File: config.mk
export PLATFORM = ihp-sg13g2
export DESIGN_NAME = keycode_frame_input
export DESIGN_NICKNAME = d
export VERILOG_FILES = /design/src/rtl/keycode_frame_input.sv
export SDC_FILE = /design/constraint.sdc
export NUM_CORES = 1
export LEC_CHECK = 0
export ABC_AREA = 0
export ABC_CLOCK_PERIOD_IN_PS = 1100
export BUFFER_PORTS_ARGS = -buffer_cell sg13g2_buf_2
export CAP_MARGIN = 20
export CORE_ASPECT_RATIO = 1.75
export CORE_MARGIN = 17
export CORE_UTILIZATION = 35
export DETAILED_ROUTE_END_ITERATION = 8
export GPL_TIMING_DRIVEN = 1
export SETUP_SLACK_MARGIN = 0.02
export SLEW_MARGIN = 20
export SYNTH_ARGS = -nofsm -noshare
export SYNTH_HDL_FRONTEND = slang
export SYNTH_SLANG_ARGS = --single-unit
export TNS_END_PERCENT = 100
File: constraint.sdc
create_clock -name Clk -period 1.1 [get_ports Clk]
set_clock_uncertainty 0.2 [all_clocks]
set_input_delay 0.22 -clock Clk [delete_from_list [all_inputs] [get_ports Clk]]
set_output_delay 0.22 -clock Clk [all_outputs]
set_load 0.05 [all_outputs]
File: src/rtl/keycode_frame_input.sv
// keycode_frame_input: scans the two USB keycode GPIO words for the configured
// HID usage codes, debounces each action, and latches one coherent snapshot of
// held levels and sticky press events per video frame (vsync rising edge).
// Menu keys (Enter/Up/Down) produce one-cycle events for the game FSM.
// Optional feature macro: KEYIN_DEBOUNCE_EN (tick divider + per-bit debounce
// counters). Without it the stable vector is the registered raw match vector.
module keycode_frame_input #(
    parameter int         SAMPLE_DIV = 100000,
    parameter int         DEBOUNCE   = 4,
    parameter logic [7:0] KEY_LEFT   = 8'h04,
    parameter logic [7:0] KEY_RIGHT  = 8'h07,
    parameter logic [7:0] KEY_JUMP   = 8'h1A,
    parameter logic [7:0] KEY_KICK   = 8'h2C,
    parameter logic [7:0] KEY_ENTER  = 8'h28,
    parameter logic [7:0] KEY_UP     = 8'h52,
    parameter logic [7:0] KEY_DOWN   = 8'h51
) (
    input  logic        Clk,
    input  logic        Reset_n,
    input  logic [31:0] keycode0,
    input  logic [31:0] keycode1,
    input  logic        vsync,
    output logic [3:0]  act_held,
    output logic [3:0]  act_press,
    output logic        frame_strobe,
    output logic [7:0]  menu_key,
    output logic        menu_valid
);

    // Action bit order: {down, up, enter, kick, jump, right, left}
    logic [31:0] kc0_q;
    logic [31:0] kc1_q;
    logic [63:0] kc_all;
    logic [7:0]  kc_byte;
    logic [6:0]  match;
    logic [6:0]  raw;
    logic [6:0]  stable;
    logic [6:0]  stable_d;
    logic [6:0]  rise;
    logic [3:0]  pend;
    logic        vs_s1;
    logic        vs_s2;
    logic        vs_s3;
    logic        vs_rise;

    assign kc_all = {kc1_q, kc0_q};

    // Register the GPIO keycode words
    always_ff @(posedge Clk or negedge Reset_n) begin
        if (!Reset_n) begin
            kc0_q <= '0;
            kc1_q <= '0;
        end else begin
            kc0_q <= keycode0;
            kc1_q <= keycode1;
        end
    end

    // Compare all eight bytes against every configured code; 8'h00 is "no key"
    always_comb begin
        match   = '0;
        kc_byte = '0;
        for (int unsigned i = 0; i < 8; i++) begin
            kc_byte = kc_all[8*i +: 8];
            if (kc_byte != 8'h00) begin
                if (kc_byte == KEY_LEFT)  match[0] = 1'b1;
                if (kc_byte == KEY_RIGHT) match[1] = 1'b1;
                if (kc_byte == KEY_JUMP)  match[2] = 1'b1;
                if (kc_byte == KEY_KICK)  match[3] = 1'b1;
                if (kc_byte == KEY_ENTER) match[4] = 1'b1;
                if (kc_byte == KEY_UP)    match[5] = 1'b1;
                if (kc_byte == KEY_DOWN)  match[6] = 1'b1;
            end
        end
    end

    // Raw match register; an ErrorRollOver report keeps the previous vector
    always_ff @(posedge Clk or negedge Reset_n) begin
        if (!Reset_n) begin
            raw <= '0;
        end else if (kc0_q[7:0] != 8'h01) begin
            raw <= match;
        end
    end

`ifdef KEYIN_DEBOUNCE_EN
    localparam int DIV_W = (SAMPLE_DIV > 1) ? $clog2(SAMPLE_DIV) : 1;

    logic [DIV_W-1:0] div_cnt;
    logic             tick;
    logic [6:0][3:0]  cnt;

    assign tick = (div_cnt == DIV_W'(SAMPLE_DIV - 1));

    // Free-running sample divider producing one tick every SAMPLE_DIV cycles
    always_ff @(posedge Clk or negedge Reset_n) begin
        if (!Reset_n) begin
            div_cnt <= '0;
        end else if (tick) begin
            div_cnt <= '0;
        end else begin
            div_cnt <= div_cnt + 1'b1;
        end
    end

    // Per-bit debounce: DEBOUNCE consecutive differing ticks flip the level
    always_ff @(posedge Clk or negedge Reset_n) begin
        if (!Reset_n) begin
            stable <= '0;
            cnt    <= '0;
        end else if (tick) begin
            for (int unsigned i = 0; i < 7; i++) begin
                if (raw[i] != stable[i]) begin
                    if (cnt[i] == 4'(DEBOUNCE - 1)) begin
                        stable[i] <= ~stable[i];
                        cnt[i]    <= '0;
                    end else begin
                        cnt[i] <= cnt[i] + 4'd1;
                    end
                end else begin
                    cnt[i] <= '0;
                end
            end
        end
    end
`else
    logic unused_cfg;

    assign stable     = raw;
    assign unused_cfg = ^{SAMPLE_DIV, DEBOUNCE};
`endif

    assign rise    = stable & ~stable_d;
    assign vs_rise = vs_s2 & ~vs_s3;

    // Delayed stable vector for edge detection; vsync synchronizer resets high
    // so a vsync already high at reset release is not seen as a frame edge
    always_ff @(posedge Clk or negedge Reset_n) begin
        if (!Reset_n) begin
            stable_d <= '0;
            vs_s1    <= 1'b1;
            vs_s2    <= 1'b1;
            vs_s3    <= 1'b1;
        end else begin
            stable_d <= stable;
            vs_s1    <= vsync;
            vs_s2    <= vs_s1;
            vs_s3    <= vs_s2;
        end
    end

    // Frame latch; a press edge coinciding with the latch carries into next frame
    always_ff @(posedge Clk or negedge Reset_n) begin
        if (!Reset_n) begin
            act_held     <= '0;
            act_press    <= '0;
            pend         <= '0;
            frame_strobe <= 1'b0;
        end else begin
            frame_strobe <= vs_rise;
            if (vs_rise) begin
                act_held  <= stable[3:0];
                act_press <= pend;
                pend      <= rise[3:0];
            end else begin
                pend <= pend | rise[3:0];
            end
        end
    end

    // Menu events, priority Enter > Up > Down; lower simultaneous edges dropped
    always_ff @(posedge Clk or negedge Reset_n) begin
        if (!Reset_n) begin
            menu_valid <= 1'b0;
            menu_key   <= '0;
        end else begin
            menu_valid <= |rise[6:4];
            if (rise[4]) begin
                menu_key <= KEY_ENTER;
            end else if (rise[5]) begin
                menu_key <= KEY_UP;
            end else if (rise[6]) begin
                menu_key <= KEY_DOWN;
            end
        end
    end

endmodule

==> metrics, run 1 <==
CP Class=flip-flop to flip-flop; IO Pins=85; FILL cells=1029; average size of a mapped cell=roughly 21 um^2; area share of the largest cell type after synthesis=0.683; Peak Freq=0.884 GHz; XOR/XNOR share of the synthesized area=0.00613; Tapcell Cnt=0; total CTS buffers=17; Power Dens Cells=857 mW/mm^2; Congestion Overflow GR=0; Syn Std Cell Area=~0.0071 mm^2; DIE HEIGHT=222 um; CTS clk-pin slew, worst paths=0.03 ns; largest net degree at the start of global routing=17; Worst Max-Slew Pin Slew=between 0.2 and 0.25 ns; vias in the first global route=3473; CP endpoint kind=flip-flop; core area=0.0198 mm^2; ys flop type=dfrbpq_1; clk sinks=99; compound-cell area share of the yosys netlist=0.0378; GPL Wtd Cong=0.529; post-route ant nets=0; post-synthesis mux area share=0.0102; count leader, synth=dfrbpq_1; DR vias/cell=5.58; Worst-Skew Late Latency=0.30 ns; post-route design area=0.0110 mm^2; final worst-path cycle share=1.03; Syn-to-layout area delta=54.3%; crit path max-delay cell type=and3_2; crit-path max FO=4; share of post-route cells with drive strength above 1=0.306; worst-case vdd ir drop=0.0128 V; Netlist cell types=29; max-fanout violation count=1; crit-path cells=nor4_2, and3_2, nand2b_1, nor4_2, a22oi_1; Max-cap violations=0; violated checks=max-fanout violations, negative setup slack; Total GRT Usage=0.0666; WP data arrival=1.10 ns; Crit path max-delay family=simple AND/OR/NAND/NOR gates; total power=roughly 9.4 mW; Crit path top cell by count=nor4_2; area of placed instances=~0.0085 mm^2; area leader, netlist=dfrbpq_1; PortBufs=82; initial antenna violation count=0; Metal3 WL=5080 um; Metal2 wire length=8650 um; relative slew slack=0.909; WP buf/inv=0; Site Rows=49; HPWL Detailed=between 10000 and 15000 um; Hold Vio Cnt, Final=0; first-pass GRT wire length=22800 um; DIE AREA=about 0.032 mm^2; final net count=661; yosys warns=1; CTS tree=done; Post-Synthesis Cells=342; synth cell count leaders=99 x dfrbpq_1, 36 x nor2_1, 35 x nand4_1; synth top area cells=dfrbpq_1 68%, nand4_1 5.4%, nor2b_1 3.7%; wire length on Metal4=888 um; Ant. Diodes=0; via count=between 3000 and 4000; drt wl/cell=around 24 um; DRC violations left=0; sequential share of the synthesized area=0.683; largest family of logic cells by synthesized area=simple AND/OR/NAND/NOR gates; post-synthesis simple-gate area fraction=0.231; max-slew violation count=0; RSZ-0062 raised after global routing=yes; fin worst setup slack=-0.0318 ns; CTS H-tree lvls=4; Req. time, crit path=1.07 ns; drt pass-1 iters=4; total routed wirelength=14600 um; CTS Buffer Depth=2; CP peak stage delay=~0.22 ns; effective utilization at floorplan=0.358; startpoint class of the critical path=flip-flop; first-iteration detailed-routing DRC count=189; status=complete, but fails checks; CTS root buf=buf_8; Die X=between 100 and 150 um; Hold Crit Class=flip-flop to flip-flop; fin crit period=about 1.1 ns; Synth Register Bits=slightly below 100; Leakage=656 nW; final setup vio count=7
[worst reg2reg max path, stage delays in order (launching register included)]
cell and delay, ns:
dfrbpq_2 0.19, nor4_2 0.16, and3_2 0.22, nand2b_1 0.11, nor4_2 0.05, a22oi_1 0.07
[timing repair]
action	4_1_cts	5_1_grt
hold buffers	66	0
setup endpoints to repair	15	19
gates resized for setup	48	38
endpoints found under the hold margin	66	0
setup buffers	7	9
pin swaps	34	28
[layout make-up]
type                       count  area, um^2  share of cell area
inverter                      28         152              0.0139
multi-input combinational    207        2220               0.202
clock inverter                13        70.8             0.00645
sequential                    99        4880               0.445
timing repair buffer         239        2880               0.262
clock buffer                  17         749              0.0683
tie                            2        14.5             0.00132
[power breakdown]
group / internal [mW] / total [mW] / switching (mW)
logic: 0.529 / 0.943 / 0.414
clock network: 2.21 / 3.26 / 1.05
registers: 5.08 / 5.20 / 0.122
[routing by layer]
layer | up-vias | track usage | share of wire
Metal5 | - | 0 | 0
Metal2 | 1491 | 0.186 | 0.59
Metal4 | 0 | 0.0108 | 0.061
Metal1 | 1795 | - | -
Metal3 | 88 | 0.0823 | 0.35
[cells by family (layout without fill, tap and decap cells)]
family | Yosys count | in the layout
AOI/OAI and AO/OA | 27 | 27
xor gates and xnor gates | 3 | 3
buffers and inverters | 35 | 297
DFF | 99 | 99
muxes | 4 | 4
other | 1 | 2
and+or+nand+nor | 173 | 173
[layout by cell type (no fill, tap or decap), types with 4 or more instances in the layout]
master / n
a21oi_1: 4
a22oi_1: 8
and2_1: 8
and4_1: 5
buf_1: 60
buf_16: 16
buf_2: 86
buf_4: 6
buf_8: 22
dfrbpq_1: 80
dfrbpq_2: 19
dlygate4sd3_1: 66
inv_1: 41
mux2_1: 4
nand2_1: 12
nand2b_1: 7
nand3_1: 11
nand4_1: 35
nor2_1: 27
nor2_2: 9
nor2b_1: 20
nor2b_2: 9
nor3_1: 7
nor3_2: 6
nor4_2: 11
o21ai_1: 13
[state kept, by name, indices dropped and copies added, names as in the netlist]
| name | cells |
|---|---|
| vs_s3 | 1 |
| raw | 7 |
| act_press | 4 |
| vs_s1 | 1 |
| kc0_q | 32 |
| kc1_q | 32 |
| menu_valid | 1 |
| frame_strobe | 1 |
| act_held | 4 |
| vs_s2 | 1 |
| pend | 4 |
| menu_key | 4 |
| stable_d | 7 |
[path summary, 6_finish.rpt]
path / from / to / slack [ns] / depth (start not counted)
worst max-delay path: kc0_q[6] / raw[4] / -0.03 / 5
worst max register to register: kc0_q[6] / raw[4] / -0.03 / 5
max in group asynchronous: Reset_n / act_press[0] / 0.39 / 3
min in group asynchronous: Reset_n / kc0_q[24] / 0.09 / 2
worst min-delay path: raw[6] / stable_d[6] / 0.002 / 0
worst min register to register: raw[6] / stable_d[6] / 0.002 / 0
[stage by stage]
step,hold slack (ns),utilization,setup slack (ns),cells,TNS (ns)
2_1_floorplan,-0.0164,-,0.0489,343,0
3_3_place_gp,-0.0145,0.429,-0.0765,494,-0.219
3_5_place_dp,-0.0158,0.429,-0.0706,494,-0.286
4_1_cts,0.00225,0.539,-0.0474,597,-0.100
5_1_grt,0.0122,0.553,-0.0863,605,-0.542
6_report,0.00247,0.553,-0.0318,605,-0.128
Power figures use the tool's default switching activity.
==> run 2, diff against run 1 <==
- ABC_CLOCK_PERIOD_IN_PS: 1100 -> 1040
- clock period: 1.1 -> 1.04 ns (I/O delays scaled with it)
==> metrics, run 2 (synthesis results as in run 1) <==
violated checks=max-fanout violations, negative setup slack; crit-path cells=nor3_2, nand4_1, nand3_1, nor4_1, a21oi_1; core area=0.0198 mm^2; relative slew slack=0.910; CTS tree=done; vias in the first global route=3471; HPWL Detailed=around 11000 um; DRC violations left=0; total power=~10 mW; initial antenna violation count=0; max-slew violation count=0; power share of the clock group=0.346; area of placed instances=0.00870 mm^2; final setup vio count=9; Max-cap violations=0; DIE HEIGHT=222 um; worst-case vdd ir drop=0.0146 V; CTS Buffer Depth=2; GPL Wtd Cong=0.526; Die X=between 100 and 150 um; fin worst setup slack=-0.0944 ns; Net Switching=1.70 mW; DIE AREA=0.0315 mm^2; total CTS buffers=17; Util after Layout=0.558; status=complete, but fails checks; max-fanout violation count=1; commonest non-fill, non-tap cell in the layout=dfrbpq_1; Req. time, crit path=1.02 ns; DR vias/cell=5.68; effective utilization at floorplan=0.358; share of post-route cells with drive strength above 1=0.263; CP peak stage delay=approximately 0.22 ns; P_int=8.31 mW; Congestion Overflow GR=0; Power Dens Cells=a little over 900 mW/mm^2; post-route design area=0.0111 mm^2; total routed wirelength=15100 um; post-route ant nets=0; RSZ-0062 raised after global routing=yes; CTS H-tree lvls=4; clk sinks=99; Comb pwr share=0.105; CTS clk-pin slew, worst paths=~0.030 ns; crit path max-delay cell type=nand4_1; crit-path max FO=4; Leakage=656 nW; drt pass-1 iters=4; Worst Max-Slew Pin Slew=0.225 ns; Min Hold Slack=0.00352 ns; Peak Freq=0.882 GHz; final net count=just under 700; drt wl/cell=about 24 um; largest net degree at the start of global routing=17; Syn-to-layout area delta=55.6%; Hold Crit Class=flip-flop to flip-flop; largest registers=kc0_q (32), kc1_q (32); first-pass GRT wire length=between 20000 and 25000 um; Site Rows=49; final worst-path cycle share=1.09; Worst-Skew Late Latency=about 0.30 ns; Sw Share=0.170; CP endpoint kind=flip-flop; CP Class=flip-flop to flip-flop; PortBufs=82; Hold Vio Cnt, Final=0; IO Pins=between 80 and 90; Ant. Diodes=0; Tapcell Cnt=0; fin crit period=1.13 ns; startpoint class of the critical path=flip-flop; CTS root buf=buf_8; Reg power frac=0.548; first-iteration detailed-routing DRC count=around 220; Total GRT Usage=0.0683; most frequent cells in the layout=84 x dfrbpq_1, 79 x buf_1, 75 x buf_2; WP data arrival=1.11 ns; via count=around 3500
[run 2: cell count changes in the layout (fill, tap and decap cells not counted), moves of 5 or more]
cell / previous run / this run
buf_1: 60 / 79
buf_4: 6 / 1
buf_8: 22 / 30
buf_2: 86 / 75
[run 2: final timing paths]
check,from,to,slack (ns),cells after the start
max in group asynchronous,Reset_n,kc0_q[7],0.08,5
min in group asynchronous,Reset_n,vs_s1,0.34,3
max reg2reg,kc1_q[12],raw[1],-0.09,5
min reg2reg,raw[6],stable_d[6],0.004,0
max,kc1_q[12],raw[1],-0.09,5
min,raw[6],stable_d[6],0.004,0
[run 2: cell type report]
cell class | instances | area, um^2
Sequential cell | 99 | 4880
Multi-Input combinational cell | 207 | 2140
Clock inverter | 13 | 70.8
Clock buffer | 17 | 749
Inverter | 28 | 154
Fill cell | 1015 | 8770
Tie cell | 2 | 14.5
Timing Repair Buffer | 251 | 3050
[run 2: power by group through the flow]
| stage | registers [mW] | logic (mW) | clock network (mW) |
|---|---|---|---|
| after floorplan | 5.61 | 0.221 | 0 |
| after global placement | 5.48 | 0.704 | 0 |
| after detailed placement | 5.49 | 0.720 | 0 |
| after CTS | 5.48 | 1.04 | 3.53 |
| after global routing | 5.50 | 1.12 | 3.67 |
| final | 5.49 | 1.06 | 3.47 |
[run 2: worst max-delay path: cells and delay by family (launching register included)]
family	cells	cell delay, ns
DFF	1	0.20
and+or+nand+nor	4	0.55
AOI/OAI and AO/OA	1	0.06
[run 2: through the flow]
step	std cells	worst slack, ns	TNS (ns)
5_1_grt	617	-0.176	-1.11
3_3_place_gp	508	-0.102	-0.503
6_report	617	-0.0944	-0.533
3_5_place_dp	508	-0.131	-0.637
2_1_floorplan	343	0.0178	0
4_1_cts	611	-0.117	-0.757
[run 2: layer usage]
metal | wire (um) | up-vias | track usage
Metal1 | - | 1825 | -
Metal2 | 8850 | 1539 | 0.201
Metal4 | 1280 | 2 | 0.00785
Metal3 | 4980 | 137 | 0.0791
Metal5 | 2 | - | 0
[run 2: timing repair]
action | CTS | global route
gates resized for setup | 47 | 19
pin swaps | 9 | 16
setup buffers | 6 | 6
hold buffers | 67 | 1
hold endpoints to repair | 71 | 5
endpoints found under the setup margin | 25 | 31
==> run 3, diff against run 2 <==
- CORE_UTILIZATION: 35 -> 40
- PLACE_DENSITY: unset -> 0.65
==> metrics, run 3 (synthesis results as in run 1) <==
status=complete, but fails checks; violated checks=max-fanout violations, negative setup slack; final net count=683; Comb pwr share=0.104; Sw Share=0.169; startpoint class of the critical path=flip-flop; fin worst setup slack=-0.116 ns; final setup vio count=7; crit-path max FO=3; total power=10.0 mW; relative slew slack=0.908; initial antenna violation count=0; Total GRT Usage=0.0754; Worst-Skew Late Latency=0.30 ns; P_int=8.32 mW; fin crit period=1.16 ns; Hold Crit Class=flip-flop to flip-flop; drt wl/cell=23.8 um; Leakage=between 500 and 600 nW; Peak Freq=0.865 GHz; Die X=135 um; Worst Max-Slew Pin Slew=between 0.2 and 0.25 ns; Req. time, crit path=1.00 ns; commonest non-fill, non-tap cell in the layout=buf_1; Max-cap violations=0; Hold Vio Cnt, Final=0; setup TNS=-0.567 ns; largest registers=kc0_q (32), kc1_q (32); IO Pins=85; CTS Buffer Depth=2; Power Dens Cells=908 mW/mm^2; core area=around 0.017 mm^2; first-iteration detailed-routing DRC count=177; CP peak stage delay=0.19 ns; max-fanout violation count=1; Site Rows=46; CTS H-tree lvls=4; clk sinks=99; worst-case vdd ir drop=0.0103 V; max-slew violation count=0; final worst-path cycle share=1.11; crit path max-delay cell type=dfrbpq_2; HPWL Detailed=10800 um; CP Class=flip-flop to flip-flop; effective utilization at floorplan=0.407; WP data arrival=1.12 ns; vias in the first global route=3505; share of post-route cells with drive strength above 1=0.251; drt pass-1 iters=4; Net Switching=1.69 mW; GPL Wtd Cong=around 0.54; Ant. Diodes=0; Cells after DPL=518; DRC violations left=0; Finished Layout Cells=approximately 630; Reg power frac=0.549; post-route ant nets=0; DIE AREA=roughly 0.028 mm^2; first-pass GRT wire length=23500 um; CTS tree=done; CTS clk-pin slew, worst paths=0.03 ns; CP endpoint kind=flip-flop; most frequent cells in the layout=97 x buf_1, 80 x dfrbpq_1, 74 x buf_2; largest net degree at the start of global routing=17; DR vias/cell=around 5.4; DIE HEIGHT=210 um; PortBufs=82; total routed wirelength=14900 um; Congestion Overflow GR=0; power share of the clock group=0.348; Tapcell Cnt=0; crit-path cells=buf_2, and2_1, nand4_1, o21ai_1, nor3_2, a22oi_1; total CTS buffers=17; CTS root buf=buf_8; RSZ-0062 raised after global routing=yes; via count=3397; Syn-to-layout area delta=55.3%
## run 3: path summary, 6_finish.rpt
kind	end	slack [ns]	cells past startpoint	start
setup / recovery	raw[5]	-0.12	6	kc0_q[4]
hold / removal	stable_d[5]	0.004	0	raw[5]
setup reg to reg	raw[5]	-0.12	6	kc0_q[4]
hold reg to reg	stable_d[5]	0.004	0	raw[5]
max in group asynchronous	vs_s3	0.25	2	Reset_n
min in group asynchronous	stable_d[0]	0.06	2	Reset_n
## run 3: power by group through the flow
| stage | Combinational (mW) | Clock [mW] | Sequential [mW] |
|---|---|---|---|
| 3_3_place_gp | 0.691 | 0 | 5.48 |
| 3_5_place_dp | 0.702 | 0 | 5.49 |
| 6_report | 1.04 | 3.48 | 5.50 |
| 4_1_cts | 1.02 | 3.54 | 5.49 |
| 2_1_floorplan | 0.221 | 0 | 5.61 |
| 5_1_grt | 1.11 | 3.70 | 5.51 |
## run 3: critical path: cells and delay by family (launching register included)
kind,cells,cell delay (ns)
AO/OA/AOI/OAI,2,0.19
flip-flops,1,0.19
AND/OR/NAND/NOR,3,0.36
buffers and inverters,1,0.09
## run 3: layout make-up
cell class	instances	area (um^2)
timing repair buffer	261	3010
tie	2	14.5
clock buffer	19	764
inverter	28	152
sequential	99	4880
fill	811	6410
clock inverter	13	70.8
multi-input combinational	207	2140
## run 3: metal layers
layer	routed length (um)	vias to the layer above	global-route usage
Metal5	0	-	0
Metal4	626	0	0.00397
Metal3	5150	79	0.0961
Metal2	9170	1472	0.213
Metal1	-	1846	-
## run 3: timing repair
item / 4_1_cts / 5_1_grt
setup endpoints to repair: 23 / 22
gates cloned: 0 / 0
pin swaps: 23 / 3
endpoints found under the hold margin: 66 / 0
setup buffers: 5 / 8
hold buffers: 66 / 0
resized for setup: 51 / 12
## run 3: metrics by stage
step,setup slack (ns),hold WS (ns),instance area (um^2),utilization
6_report,-0.116,0.00399,11000,0.633
5_1_grt,-0.182,0.0101,11000,0.633
4_1_cts,-0.114,0.00628,10900,0.626
3_5_place_dp,-0.146,-0.00230,8690,0.498
3_3_place_gp,-0.0765,-0.00660,8690,0.498
2_1_floorplan,0.0178,-0.0164,7150,-
